## config.mk

```make
export PLATFORM = asap7
export DESIGN_NAME = led_sequencer
export DESIGN_NICKNAME = d
export VERILOG_FILES = /design/src/rtl/led_sequencer.sv
export SDC_FILE = /design/constraint.sdc
export NUM_CORES = 1
export LEC_CHECK = 0
export BUFFER_PORTS_ARGS = -buffer_cell BUFx4_ASAP7_75t_R
export CAP_MARGIN = 20
export CORE_ASPECT_RATIO = 1.1
export CORE_MARGIN = 0.75
export CORE_UTILIZATION = 55
export CORNER = WC
export CTS_CLUSTER_SIZE = 16
export DETAILED_ROUTE_END_ITERATION = 12
export PLACE_DENSITY = 0.76
export SLEW_MARGIN = 10
export SYNTH_ARGS = -nofsm -noshare
export SYNTH_HDL_FRONTEND = slang
export SYNTH_SLANG_ARGS = --single-unit
```

## constraint.sdc

```tcl
# times in ps, capacitances in fF
create_clock -name i_clk -period 559 [get_ports i_clk]
set_input_delay 55.9 -clock i_clk [delete_from_list [all_inputs] [get_ports i_clk]]
set_output_delay 55.9 -clock i_clk [all_outputs]
set_load 3 [all_outputs]
```

## src/rtl/led_sequencer.sv

```systemverilog
// LED sequencer: drives one LED as OFF, ON, continuous BLINK or a counted BURST of blinks.
// Latency: o_led, o_busy and o_done are registered and reflect the configuration from the accepting edge.
// Backpressure: o_cfg_ready is low only while a BURST runs; configuration offered then is dropped, not queued.
//
// Ports:
//   i_clk, i_reset               clock, asynchronous active-high reset
//   i_cfg_valid / o_cfg_ready    configuration handshake
//   i_cfg_mode                   0 OFF, 1 ON, 2 BLINK, 3 BURST
//   i_cfg_count                  number of blinks in BURST mode
//   i_cfg_half                   half-period in cycles (0 behaves as 1)
//   o_led, o_busy, o_done        LED drive, burst in progress, one-cycle burst-complete pulse
module led_sequencer #(
  parameter int WIDTH = 12
) (
  input  logic             i_clk,
  input  logic             i_reset,
  input  logic             i_cfg_valid,
  output logic             o_cfg_ready,
  input  logic [1:0]       i_cfg_mode,
  input  logic [3:0]       i_cfg_count,
  input  logic [WIDTH-1:0] i_cfg_half,
  output logic             o_led,
  output logic             o_busy,
  output logic             o_done
);

  typedef enum logic [1:0] {
    ST_IDLE  = 2'd0,
    ST_SOLID = 2'd1,
    ST_HIGH  = 2'd2,
    ST_LOW   = 2'd3
  } state_t;

  localparam logic [WIDTH-1:0] ONE = {{(WIDTH-1){1'b0}}, 1'b1};
  localparam logic [3:0]       CNT_ONE = 4'd1;

  state_t           state;
  logic [WIDTH-1:0] timer;
  logic [WIDTH-1:0] reload;      // half-1, stored so every phase reload uses the accepted value
  logic [3:0]       blinks;      // blinks remaining, including the one in progress
  logic             burst;       // active blink sequence is a counted BURST
  logic             accept;
  logic [WIDTH-1:0] cfg_reload;

  assign accept = i_cfg_valid && o_cfg_ready;

  // A half-period of 0 is treated as 1, so both map to a reload value of 0.
  assign cfg_reload = (i_cfg_half == '0) ? '0 : (i_cfg_half - ONE);

  always_ff @(posedge i_clk or posedge i_reset) begin
    if (i_reset) begin
      state       <= ST_IDLE;
      timer       <= '0;
      reload      <= '0;
      blinks      <= '0;
      burst       <= 1'b0;
      o_led       <= 1'b0;
      o_busy      <= 1'b0;
      o_done      <= 1'b0;
      o_cfg_ready <= 1'b1;
    end else begin
      o_done <= 1'b0;
      if (accept) begin
        case (i_cfg_mode)
          2'd0: begin
            state       <= ST_IDLE;
            o_led       <= 1'b0;
            o_busy      <= 1'b0;
            o_cfg_ready <= 1'b1;
            burst       <= 1'b0;
          end
          2'd1: begin
            state       <= ST_SOLID;
            o_led       <= 1'b1;
            o_busy      <= 1'b0;
            o_cfg_ready <= 1'b1;
            burst       <= 1'b0;
          end
          2'd2: begin
            // A re-accept during BLINK lands here too and discards the partial phase.
            state       <= ST_HIGH;
            timer       <= cfg_reload;
            reload      <= cfg_reload;
            o_led       <= 1'b1;
            o_busy      <= 1'b0;
            o_cfg_ready <= 1'b1;
            burst       <= 1'b0;
          end
          default: begin
            if (i_cfg_count == 4'd0) begin
              // Empty burst completes immediately without lighting the LED.
              state       <= ST_IDLE;
              o_led       <= 1'b0;
              o_busy      <= 1'b0;
              o_done      <= 1'b1;
              o_cfg_ready <= 1'b1;
              burst       <= 1'b0;
            end else begin
              state       <= ST_HIGH;
              timer       <= cfg_reload;
              reload      <= cfg_reload;
              blinks      <= i_cfg_count;
              o_led       <= 1'b1;
              o_busy      <= 1'b1;
              o_cfg_ready <= 1'b0;
              burst       <= 1'b1;
            end
          end
        endcase
      end else if (state == ST_HIGH || state == ST_LOW) begin
        if (timer != '0) begin
          timer <= timer - ONE;
        end else begin
          timer <= reload;
          if (state == ST_HIGH) begin
            state <= ST_LOW;
            o_led <= 1'b0;
          end else if (burst && blinks == CNT_ONE) begin
            // End of the last LOW phase: burst complete.
            state       <= ST_IDLE;
            o_led       <= 1'b0;
            o_busy      <= 1'b0;
            o_done      <= 1'b1;
            o_cfg_ready <= 1'b1;
            burst       <= 1'b0;
            blinks      <= '0;
          end else begin
            state <= ST_HIGH;
            o_led <= 1'b1;
            if (burst) begin
              blinks <= blinks - CNT_ONE;
            end
          end
        end
      end
    end
  end

endmodule

```

== Word-level counts from Yosys, hierarchy flattened ==
Index checks and enable logic that the tools add are counted.

* Latch bits: 0
* Memories: 0
* ROM bits: 0
* Flip-flop bits (word level): 34
* Input bits: 21
* Memory bits (writable): 0

* Equal/unequal tests: 12
* Magnitude comparators: 0
* Bitwise logic cells: 1
* Shift-type cells: 0
* Divide/modulo/power cells: 0
* Multipliers: 0
* Reduce and logical (&&, ||, !) cells: 18
* Add/subtract/negate cells: 3
* Multiplexer cells: 47

{| class="wikitable"
|+ Operators by type and width
! kind !! count
|-
| $mux W12 || 5
|-
| $mux W4 || 8
|-
| $mux W1 || 25
|-
| $pmux W12 S2 || 1
|-
| $sub A12 B1 Y12 const B || 2
|-
| $logic_not A12 Y1 || 1
|-
| $mux W2 || 6
|-
| $reduce_bool A12 Y1 || 1
|-
| $ne A2 B2 Y1 const B || 5
|-
| $eq A2 B2 Y1 const B || 3
|-
| $pmux W2 S3 || 1
|-
| $reduce_and A3 Y1 || 2
|-
| $reduce_and A6 Y1 || 1
|-
| $eq A4 B1 Y1 const B || 1
|-
| $logic_not A4 Y1 || 1
|-
| $reduce_and A4 Y1 || 1
|-
| $reduce_bool A2 Y1 || 2
|-
| $reduce_or A2 Y1 || 2
|-
| $sub A4 B1 Y4 const B || 1
|-
| $ne A3 B2 Y1 const B || 1
|-
| $reduce_bool A3 Y1 || 1
|-
| $reduce_or A3 Y1 || 1
|-
| $eq A2 B1 Y1 const B || 1
|-
| $logic_and A1 B1 Y1 || 2
|-
| 6 further kinds || 6
|}

== Longest topological paths before layout ==
Gate-level depths: netlist of the first run.

* Depth after elaboration: 7
* Depth in mapped cells: 7

== Least setup slack after synthesis of the first run ==
OpenSTA, ideal clock, no wires.

* Path type: reg2reg
* From: reg timer[2]
* To: reg o_led
* Path buffers: 1
* Cell stages (with the launch flop): 7
* Library setup time: 34.2 ps
* Arrival: 380.9 ps
* Data required time: 524.8 ps
* Path slack: 143.9 ps
* Path through: DFFASRHQNx1 AND5x2 AND4x1 BUFx3 AND4x1 OR3x1 OA21x2

* Longest elaborated chain between the ends: 3

{| class="wikitable"
|+ Ends and longest elaborated chain
! item !! line !! source
|-
| start, declared || 38 || <nowiki>logic [WIDTH-1:0] timer;</nowiki>
|-
| start signal, assigned || 82 || <nowiki>timer <= cfg_reload;</nowiki>
|-
| start signal, assigned || 100 || <nowiki>timer <= cfg_reload;</nowiki>
|-
| start signal, assigned || 112 || <nowiki>timer <= timer - ONE;</nowiki>
|-
| $reduce_bool A12 Y1 || 111 || <nowiki>if (timer != '0) begin</nowiki>
|-
| $ne A2 B2 Y1 (no source line) || -- ||
|-
| $reduce_and A2 Y1 (no source line) || -- ||
|-
| end signal, assigned || 117 || <nowiki>o_led <= 1'b0;</nowiki>
|-
| end signal, assigned || 121 || <nowiki>o_led <= 1'b0;</nowiki>
|-
| end signal, assigned || 129 || <nowiki>o_led <= 1'b1;</nowiki>
|-
| end, declared || 22 || <nowiki>output logic o_led,</nowiki>
|}

No other way between the ends.
A chain may end at the register's enable or synchronous reset.

== Worst setup path in the final report of the first run ==
* From: reg o_cfg_ready
* To: reg timer[6]

* Longest elaborated chain between the ends: 3

{| class="wikitable"
|+ Ends and longest elaborated chain
! item !! line !! source
|-
| start, declared || 18 || <nowiki>output logic o_cfg_ready,</nowiki>
|-
| start signal, assigned || 60 || <nowiki>o_cfg_ready <= 1'b1;</nowiki>
|-
| start signal, assigned || 69 || <nowiki>o_cfg_ready <= 1'b1;</nowiki>
|-
| start signal, assigned || 76 || <nowiki>o_cfg_ready <= 1'b1;</nowiki>
|-
| $logic_and A1 B1 Y1 * || 45 || <nowiki>assign accept = i_cfg_valid && o_cfg_ready;</nowiki>
|-
| $ne A3 B2 Y1 (no source line) (tied with other cells) || -- ||
|-
| $reduce_and A3 Y1 (no source line) || -- ||
|}

Every way passes the cells marked *; elsewhere a longest branch is shown, timed or not.

==> results of run 1 <==
## layout make-up
type	instances	area, um^2
fill	326	21.7
multi-input combinational	173	19.0
sequential	34	12.9
timing repair buffer	25	2.52
tap	60	1.75
tie	34	1.49
inverter	22	0.991
clock buffer	6	0.539
## routing by layer
metal / global-route usage / share of wire / vias to the layer above
M1: - / - / 940
M2: 0.221 / 0.36 / 1351
M3: 0.199 / 0.52 / 158
M4: 0.0192 / 0.11 / 13
M5: 0.0239 / 0.017 / 0
M6: 0 / 0 / 0
M7: 0 / 0 / -
## registers in the layout, summed over array words and instances (netlist names)
name         cells
state            2
o_led            1
o_cfg_ready      1
timer           12
reload          12
blinks           4
burst            1
o_done           1
## kinds of logic (layout without fill, tap and decap cells)
family	after synthesis	after routing	share of synthesized area
AO/OA/AOI/OAI	89	89	0.296
XOR/XNOR	10	10	0.0472
buffers and inverters	36	53	0.0698
flip-flops	34	34	0.376
other	1	34	0.00128
AND/OR/NAND/NOR	74	74	0.210
## how the worst max path moves through the flow
stage | to | slack [ps]
3_5_place_dp | timer[6] | 90
2_1_floorplan | o_led | 144
5_1_grt | timer[6] | 68
4_1_cts | timer[6] | 86
6_report | timer[6] | 81
3_3_place_gp | timer[6] | 98
## where the power goes
group | internal [uW] | switching (uW)
logic | 63.7 | 55.0
clock network | 11.8 | 16.9
registers | 87.2 | 27.1
## per-stage QoR
stage,setup slack (ps),cell area (um^2),hold slack (ps),util,std cells
4_1_cts,86.3,39.1,20.1,0.644,354
3_3_place_gp,98.4,38.6,81.9,0.635,348
5_1_grt,68.2,39.1,18.6,0.644,354
6_report,81.1,39.1,21.0,0.644,354
3_5_place_dp,90.4,38.6,82.9,0.635,348
2_1_floorplan,144,35.7,66.0,-,277
## critical path: stages (launching register included)
cell and delay (ps):
DFFASRHQNx1 120, INVx2 45, AND3x1 78, AO21x1 104, AND4x1 69, AO221x1 31
## layout by cell type, fill, tap and decap left out
cell / n
OR3x1: 7
BUFx2: 6
AND2x2: 12
AO221x1: 3
BUFx4: 24
OR5x1: 1
OA21x2: 15
AND2x4: 1
AO21x1: 24
AOI22x1: 1
AO31x2: 1
OAI21x1: 9
INVx2: 2
OA31x2: 1
INVx1: 20
XNOR2x1: 1
AND4x1: 7
OAI22x1: 3
AND5x2: 1
AOI211x1: 4
AO22x1: 1
XOR2x2: 2
TIEHIx1: 34
OR2x2: 6
DFFASRHQNx1: 34
BUFx8: 1
AND3x1: 10
AND5x1: 3
OR4x1: 6
OA211x2: 7
AOI21x1: 16
AO32x1: 4
NAND2x2: 1
NAND2x1: 14
NOR3x1: 1
AND4x2: 1
NOR2x1: 3
XNOR2x2: 7
==> metrics.txt, run 1 <==
status=completed; top-area cell type share of the netlist area=0.376; share of cells above drive strength 1=0.299; setup TNS=0 ps; vias per cell=6.95; area grow syn2layout=14.2%; final hold vios=0; final wirelength=644 um; largest cells by area after synthesis=DFFASRHQNx1 (38%), AO21x1 (6.1%), AOI21x1 (5.4%); Final Cycle Share=0.855; Root Buffer=BUFx2; CP Max Fanout=10; All-Layer GR Usage=0.0952; fraction of registers with async set or reset after synthesis=1.00; Hold Crit Class=primary input to register; 1st-pass router iterations=3; CTS clk-pin slew, worst paths=44 ps; Detail Placement HPWL=473 um; Max IR drop VDD=1.23 mV; startpoint types=register; GR Overflow Total=0; sequential share of the synthesized area=0.376; Die Wd=about 9.0 um; worst r2r path cells=5; Crit Reg-Reg Startpoint=o_cfg_ready; Crit path arrival time=528 ps; Routed Antenna Nets=0; R2R setup slack=roughly 80 ps; Port Buffer Count=24; DRT M2 WL=231 um; die height=~9.8 um; leakage=0.355 uW; DRT iter0 DRCs=39; NumNets Final=316; RSZ-0062 raised after global routing=false; cell taking the most area after synthesis=DFFASRHQNx1; worst slew pin tran=231 ps; commonest cells in the netlist=DFFASRHQNx1 (34), AO21x1 (24), INVx1 (21); Achievable Freq=2090 MHz; Final Power=262 uW; hold path cells=3; Syn Inst Count=244; hold_sp=i_cfg_half[0]; M3 routed WL=332 um; die area=~88 um^2; TritonCTS buffer count=5; syn_area_per_cell=between 0.1 and 0.15 um^2; hold buffers post-CTS=0; Pwr Density=~6700 nW/um^2; FF-to-FF End=timer[6]; I/O Pins=25; ys flop type=DFFASRHQNx1; post-cts gate resize count=0; warnings from Yosys=1; wire per inst=1.82 um; Worst Setup SP=o_cfg_ready; DRC errors left=0; Setup crit end kind=register; clock skew=7.15 ps; Via Count=approximately 2,500; Slew headroom=0.278; Worst-Skew Late Latency=around 76 ps; MaxCap Viol Count=0; H-Tree Depth=2; Hold EP=reload[0]; initial core utilization=0.564; Slew Viols, Final=0; antenna cells=0; most numerous cell in the Yosys netlist=DFFASRHQNx1; clock sink total=34; min Tclk post-route=478 ps; vias in the first global route=2,290; first-pass GRT wire length=1.07 mm; Cell Area, Synth=34.3 um^2; Clock Tree Buf Depth=2; Rows=30; Placer Congestion=0.534; final setup fails=0; post-CTS setup buffers=0; CTS tree=done; largest net degree at the start of global routing=35; Distinct cells, synth=40; Required @ worst endpoint=around 610 ps; FF+latch count, synth=34; core area=60.8 um^2; crit path kind=register to register; M4 WL=69 um
(Power assumes the default switching activity.)
==> run 2, diff against run 1 <==
--- a/config.mk
+++ b/config.mk
@@ -8,7 +8,6 @@
 export BUFFER_PORTS_ARGS = -buffer_cell BUFx4_ASAP7_75t_R
 export CAP_MARGIN = 20
 export CORE_ASPECT_RATIO = 1.1
-export CORE_MARGIN = 0.75
 export CORE_UTILIZATION = 55
 export CORNER = WC
 export CTS_CLUSTER_SIZE = 16
==> constraint.sdc (replaced) <==
# times in ps, capacitances in fF
create_clock -name i_clk -period 620 [get_ports i_clk]
set_input_delay 62 -clock i_clk [delete_from_list [all_inputs] [get_ports i_clk]]
set_output_delay 62 -clock i_clk [all_outputs]
set_load 3 [all_outputs]
==> run 2 against run 1 <==
  * Utilization rose by 0.80 points
  * Clock skew rose by 1.4 ps
  * Sequential share of layout area fell by 0.17 points
  * Worst setup slack improved by 63 ps
  * Global-route usage fell by 1.1 points
  * Combinational power fell by 12%
  * Clock power rose by 18%
  * Routed wire length rose by 1.7%
  * Hold slack improved by 2.5 ps
  * Register-to-register slack improved by 63 ps
==> metrics.txt, run 2 (synthesis gave the netlist of run 1 again) <==
status=completed (unchanged); GR Overflow Total=0 (unchanged); worst slew pin tran=239 ps (was 231 ps); NumNets Final=315 (was 316); final setup fails=0 (unchanged); Slew headroom=0.254 (was 0.278); final hold vios=0 (unchanged); Root Buffer=BUFx2 (unchanged); 1st-pass router iterations=4 (was 3); final wirelength=655 um (was 644 um); Clock Tree Buf Depth=2 (unchanged); Hold Slack=23.6 ps (was 21.0 ps); die area=97.9 um^2 (was 88.3 um^2); FF-to-FF End=o_led (was timer[6]); Routed Antenna Nets=0 (unchanged); min Tclk post-route=476 ps (was 478 ps); Max IR drop VDD=1.28 mV (was 1.23 mV); Setup crit end kind=register (unchanged); Detail Placement HPWL=485 um (was 473 um); Hold Crit Class=primary input to register (unchanged); CP Max Fanout=10 (unchanged); CTS clk-pin slew, worst paths=50 ps (was 44 ps); vias per cell=6.93 (was 6.95); die height=10.3 um (was 9.78 um); leakage=0.359 uW (was 0.355 uW); Rows=30 (unchanged); worst r2r path cells=5 (unchanged); share of cells above drive strength 1=0.302 (was 0.299); Final Cycle Share=0.767 (was 0.855); initial core utilization=0.568 (was 0.564); Slew Viols, Final=0 (unchanged); DRC errors left=0 (unchanged); Placer Congestion=0.557 (was 0.534); R2R setup slack=144 ps (was 81 ps); TritonCTS buffer count=5 (unchanged); first-pass GRT wire length=1.07 mm (about the same); Required @ worst endpoint=679 ps (was 609 ps); setup TNS=0 ps (unchanged); Crit path arrival time=534 ps (was 528 ps); wire per inst=1.85 um (was 1.82 um); All-Layer GR Usage=0.0843 (was 0.0952); post-CTS setup buffers=0 (unchanged); crit path kind=register to register (unchanged); Non-Filler Instances=355 (was 354); DRT iter0 DRCs=36 (was 39); hold buffers post-CTS=0 (unchanged); Via Count=2,460 (was 2,462); antenna cells=0 (unchanged); post-cts gate resize count=0 (unchanged); clock sink total=34 (unchanged); H-Tree Depth=2 (unchanged); Worst-Skew Late Latency=78 ps (was 76 ps); Achievable Freq=2100 MHz (was 2090 MHz); Crit Reg-Reg Startpoint=timer[0] (was o_cfg_ready); I/O Pins=25 (unchanged); Die Wd=9.53 um (was 9.03 um); Port Buffer Count=24 (unchanged); largest net degree at the start of global routing=35 (unchanged); Placed Cells=347 (was 348); Worst Setup SP=timer[0] (was o_cfg_ready); most used cells in the layout excluding fill and tap cells=DFFASRHQNx1 (34), TIEHIx1 (34), AO21x1 (24), BUFx4 (24), INVx1 (20) (unchanged); crit path capture=o_led (was timer[6]); top flop regs=reload (12), timer (12), blinks (4) (unchanged); Final Power=244 uW (was 262 uW); CTS tree=done (unchanged); RSZ-0062 raised after global routing=false (unchanged); MaxCap Viol Count=0 (unchanged); area grow syn2layout=14.8% (was 14.2%); vias in the first global route=2,229 (was 2,290); Pwr Density=6200 nW/um^2 (was 6700 nW/um^2); clock skew=8.55 ps (was 7.15 ps); core area=60.4 um^2 (was 60.8 um^2); startpoint types=register (unchanged)
## run 2: worst max-delay path, cell delays in order (launching register included)
cell and delay [ps]:
DFFASRHQNx1 140, AND5x2 90, AND4x1 106, AND4x1 62, OR3x1 26, OA21x2 31
## run 2: how the worst min path moves through the flow
| stage | startpoint | endpoint | slack (ps) | cells past startpoint |
|---|---|---|---|---|
| 5_1_grt | i_cfg_half[0] | reload[0] | 20 | 3 |
| 2_1_floorplan | i_cfg_count[0] | blinks[0] | 72 | 2 |
| 4_1_cts | i_cfg_half[0] | reload[0] | 23 | 3 |
| 3_5_place_dp | reload[0] | reload[0] | 83 | 1 |
| 3_3_place_gp | reload[4] | reload[4] | 82 | 1 |
| 6_report | i_cfg_half[0] | reload[0] | 24 | 3 |
## run 2: layout make-up
type / instances / area, um^2
sequential: 34 / 12.9
multi-input combinational: 173 / 19.0
fill: 348 / 21.0
tie: 34 / 1.49
inverter: 22 / 0.991
tap: 60 / 1.75
clock buffer: 8 / 0.816
timing repair buffer: 24 / 2.45
## run 2: per-stage QoR
stage	instance area [um^2]	utilization	worst slack, ps
3_3_place_gp	38.5	0.638	157
3_5_place_dp	38.5	0.638	152
4_1_cts	39.3	0.652	149
6_report	39.3	0.652	144
2_1_floorplan	35.7	-	205
5_1_grt	39.3	0.652	129
## run 2: routing by layer
metal | track usage | wire (um) | share of wire
M5 | 0.0216 | 12 | 0.018
M2 | 0.195 | 240 | 0.37
M4 | 0.0234 | 61 | 0.093
M3 | 0.171 | 341 | 0.52
M7 | 0 | 0 | 0
M6 | 0 | 0 | 0
## run 2: power by group
group / switching [uW] / leakage [uW] / total (uW) / internal (uW)
sequential: 26.1 / 0.0848 / 105 / 78.6
combinational: 48.0 / 0.261 / 105 / 56.8
clock: 16.9 / 0.0132 / 34.0 / 17.1
==> run 3, diff against run 2 <==
==> constraint.sdc (replaced) <==
# times in ps, capacitances in fF
create_clock -name i_clk -period 470 [get_ports i_clk]
set_input_delay 47 -clock i_clk [delete_from_list [all_inputs] [get_ports i_clk]]
set_output_delay 47 -clock i_clk [all_outputs]
set_load 3 [all_outputs]
==> run 3 against run 2 <==
  * Cell count up 4.5%
  * Largest power group is now combinational logic
  * Largest cell class unchanged
  * Critical endpoint unchanged
  * Non-clock buffer count is 16 higher
  * Combinational power increased by 50%
==> metrics.txt, run 3 (synthesis gave the netlist of run 1 again) <==
CTS tree=done (unchanged); Rows=30 (unchanged); Pwr Density=8220 nW/um^2 (was 6200 nW/um^2); min Tclk post-route=450 ps (was 476 ps); largest net degree at the start of global routing=19 (was 35); setup TNS=0 ps (unchanged); share of cells above drive strength 1=0.338 (was 0.302); clock skew=6.70 ps (was 8.55 ps); CTS clk-pin slew, worst paths=49 ps (was 50 ps); hold_sp=i_cfg_half[0] (unchanged); RSZ-0062 raised after global routing=false (unchanged); Die Wd=9.53 um (unchanged); area grow syn2layout=18.4% (was 14.8%); post-cts gate resize count=0 (unchanged); initial core utilization=0.568 (unchanged); H-Tree Depth=2 (unchanged); antenna cells=0 (unchanged); Slew Viols, Final=0 (unchanged); leakage=0.380 uW (was 0.359 uW); core area=60.4 um^2 (unchanged); most used cells in the layout excluding fill and tap cells=DFFASRHQNx1 (34), TIEHIx1 (34), AO21x1 (24), BUFx4 (24) (was DFFASRHQNx1 (34), TIEHIx1 (34), AO21x1 (24), BUFx4 (24), INVx1 (20)); Routed Antenna Nets=0 (unchanged); DRC errors left=0 (unchanged); Crit Reg-Reg Startpoint=timer[4] (was timer[0]); die height=10.3 um (unchanged); worst slew pin tran=137 ps (was 239 ps); Slew headroom=0.573 (was 0.254); top flop regs=reload (12), timer (12), blinks (4) (unchanged); final worst slack=20.4 ps (was 144 ps); wire per inst=1.77 um (was 1.85 um); crit path kind=register to register (unchanged); 1st-pass router iterations=3 (was 4); All-Layer GR Usage=0.0874 (was 0.0843); Placer Congestion=0.556 (was 0.557); vias per cell=6.85 (was 6.93); CP Max Fanout=10 (unchanged); Final Cycle Share=0.957 (was 0.767); R2R setup slack=20 ps (was 144 ps); Setup crit end kind=register (unchanged); final setup fails=0 (unchanged); post-CTS setup buffers=0 (unchanged); Via Count=2,543 (was 2,460); Detail Placement HPWL=511 um (was 485 um); Crit path arrival time=501 ps (was 534 ps); GR Overflow Total=0 (unchanged); TritonCTS buffer count=5 (unchanged); startpoint types=register (unchanged); worst slack at placement=31.4 ps (was 152 ps); Worst-Skew Late Latency=77 ps (was 78 ps); final hold vios=0 (unchanged); MaxCap Viol Count=0 (unchanged); final wirelength=658 um (was 655 um); die area=97.9 um^2 (unchanged); NumNets Final=331 (was 315); vias in the first global route=2,370 (was 2,229); Port Buffer Count=24 (unchanged); first-pass GRT wire length=1.10 mm (was 1.07 mm); Hold Crit Class=primary input to register (unchanged); Clock Tree Buf Depth=2 (unchanged); clock sink total=34 (unchanged); status=completed (unchanged); Max IR drop VDD=2.14 mV (was 1.28 mV); I/O Pins=25 (unchanged); Root Buffer=BUFx2 (unchanged); Achievable Freq=2220 MHz (was 2100 MHz); Required @ worst endpoint=522 ps (was 679 ps); Worst Setup SP=timer[4] (was timer[0]); DRT iter0 DRCs=25 (was 36)
==> run 3: final timing paths <==
kind / to / cells past startpoint
worst max-delay path: o_led / 5
worst min-delay path: reload[0] / 3
worst max register to register: o_led / 5
worst min register to register: reload[0] / 1
max in group asynchronous: timer[6] / 4
min in group asynchronous: o_done / 3
==> run 3: area by class of cell <==
type | count | area (um^2)
fill | 324 | 19.8
multi-input combinational | 173 | 19.0
sequential | 34 | 12.9
timing repair buffer | 40 | 3.63
tap | 60 | 1.75
tie | 34 | 1.49
inverter | 22 | 0.991
clock buffer | 8 | 0.889
==> run 3: through the flow <==
stage	hold WS [ps]	instances	power (uW)	utilization	instance area, um^2
global route	4.48	371	345	0.672	40.6
CTS	7.52	371	333	0.672	40.6
finish	8.87	371	334	0.672	40.6
global placement	80.8	362	285	0.657	39.6
floorplan	57.1	277	260	-	35.7
detailed placement	83.3	362	287	0.657	39.6
==> run 3: per-layer routing <==
layer	global-route usage	up-vias	wire length (um)
M5	0.0241	0	13
M7	0	-	0
M4	0.0225	8	61
M6	0	0	0
M2	0.187	1414	226
M1	-	972	-
M3	0.189	149	356
==> run 3: what timing repair did <==
action / in CTS / in global routing
hold buffers: 1 / 0
hold endpoints to repair: 3 / 0
setup endpoints to repair: 0 / 0
==> run 3: worst max-delay path: stages (launching register included) <==
cell         delay (ps)
DFFASRHQNx1         109
AND5x2               87
AND4x1              107
AND4x1               62
OR3x1                26
OA21x2               31
==> run 3: where the power goes <==
group	switching (uW)	internal (uW)	total [uW]
logic	75.0	83.2	158
clock network	22.2	25.2	47.5
registers	24.2	104	128
total	121	212	334
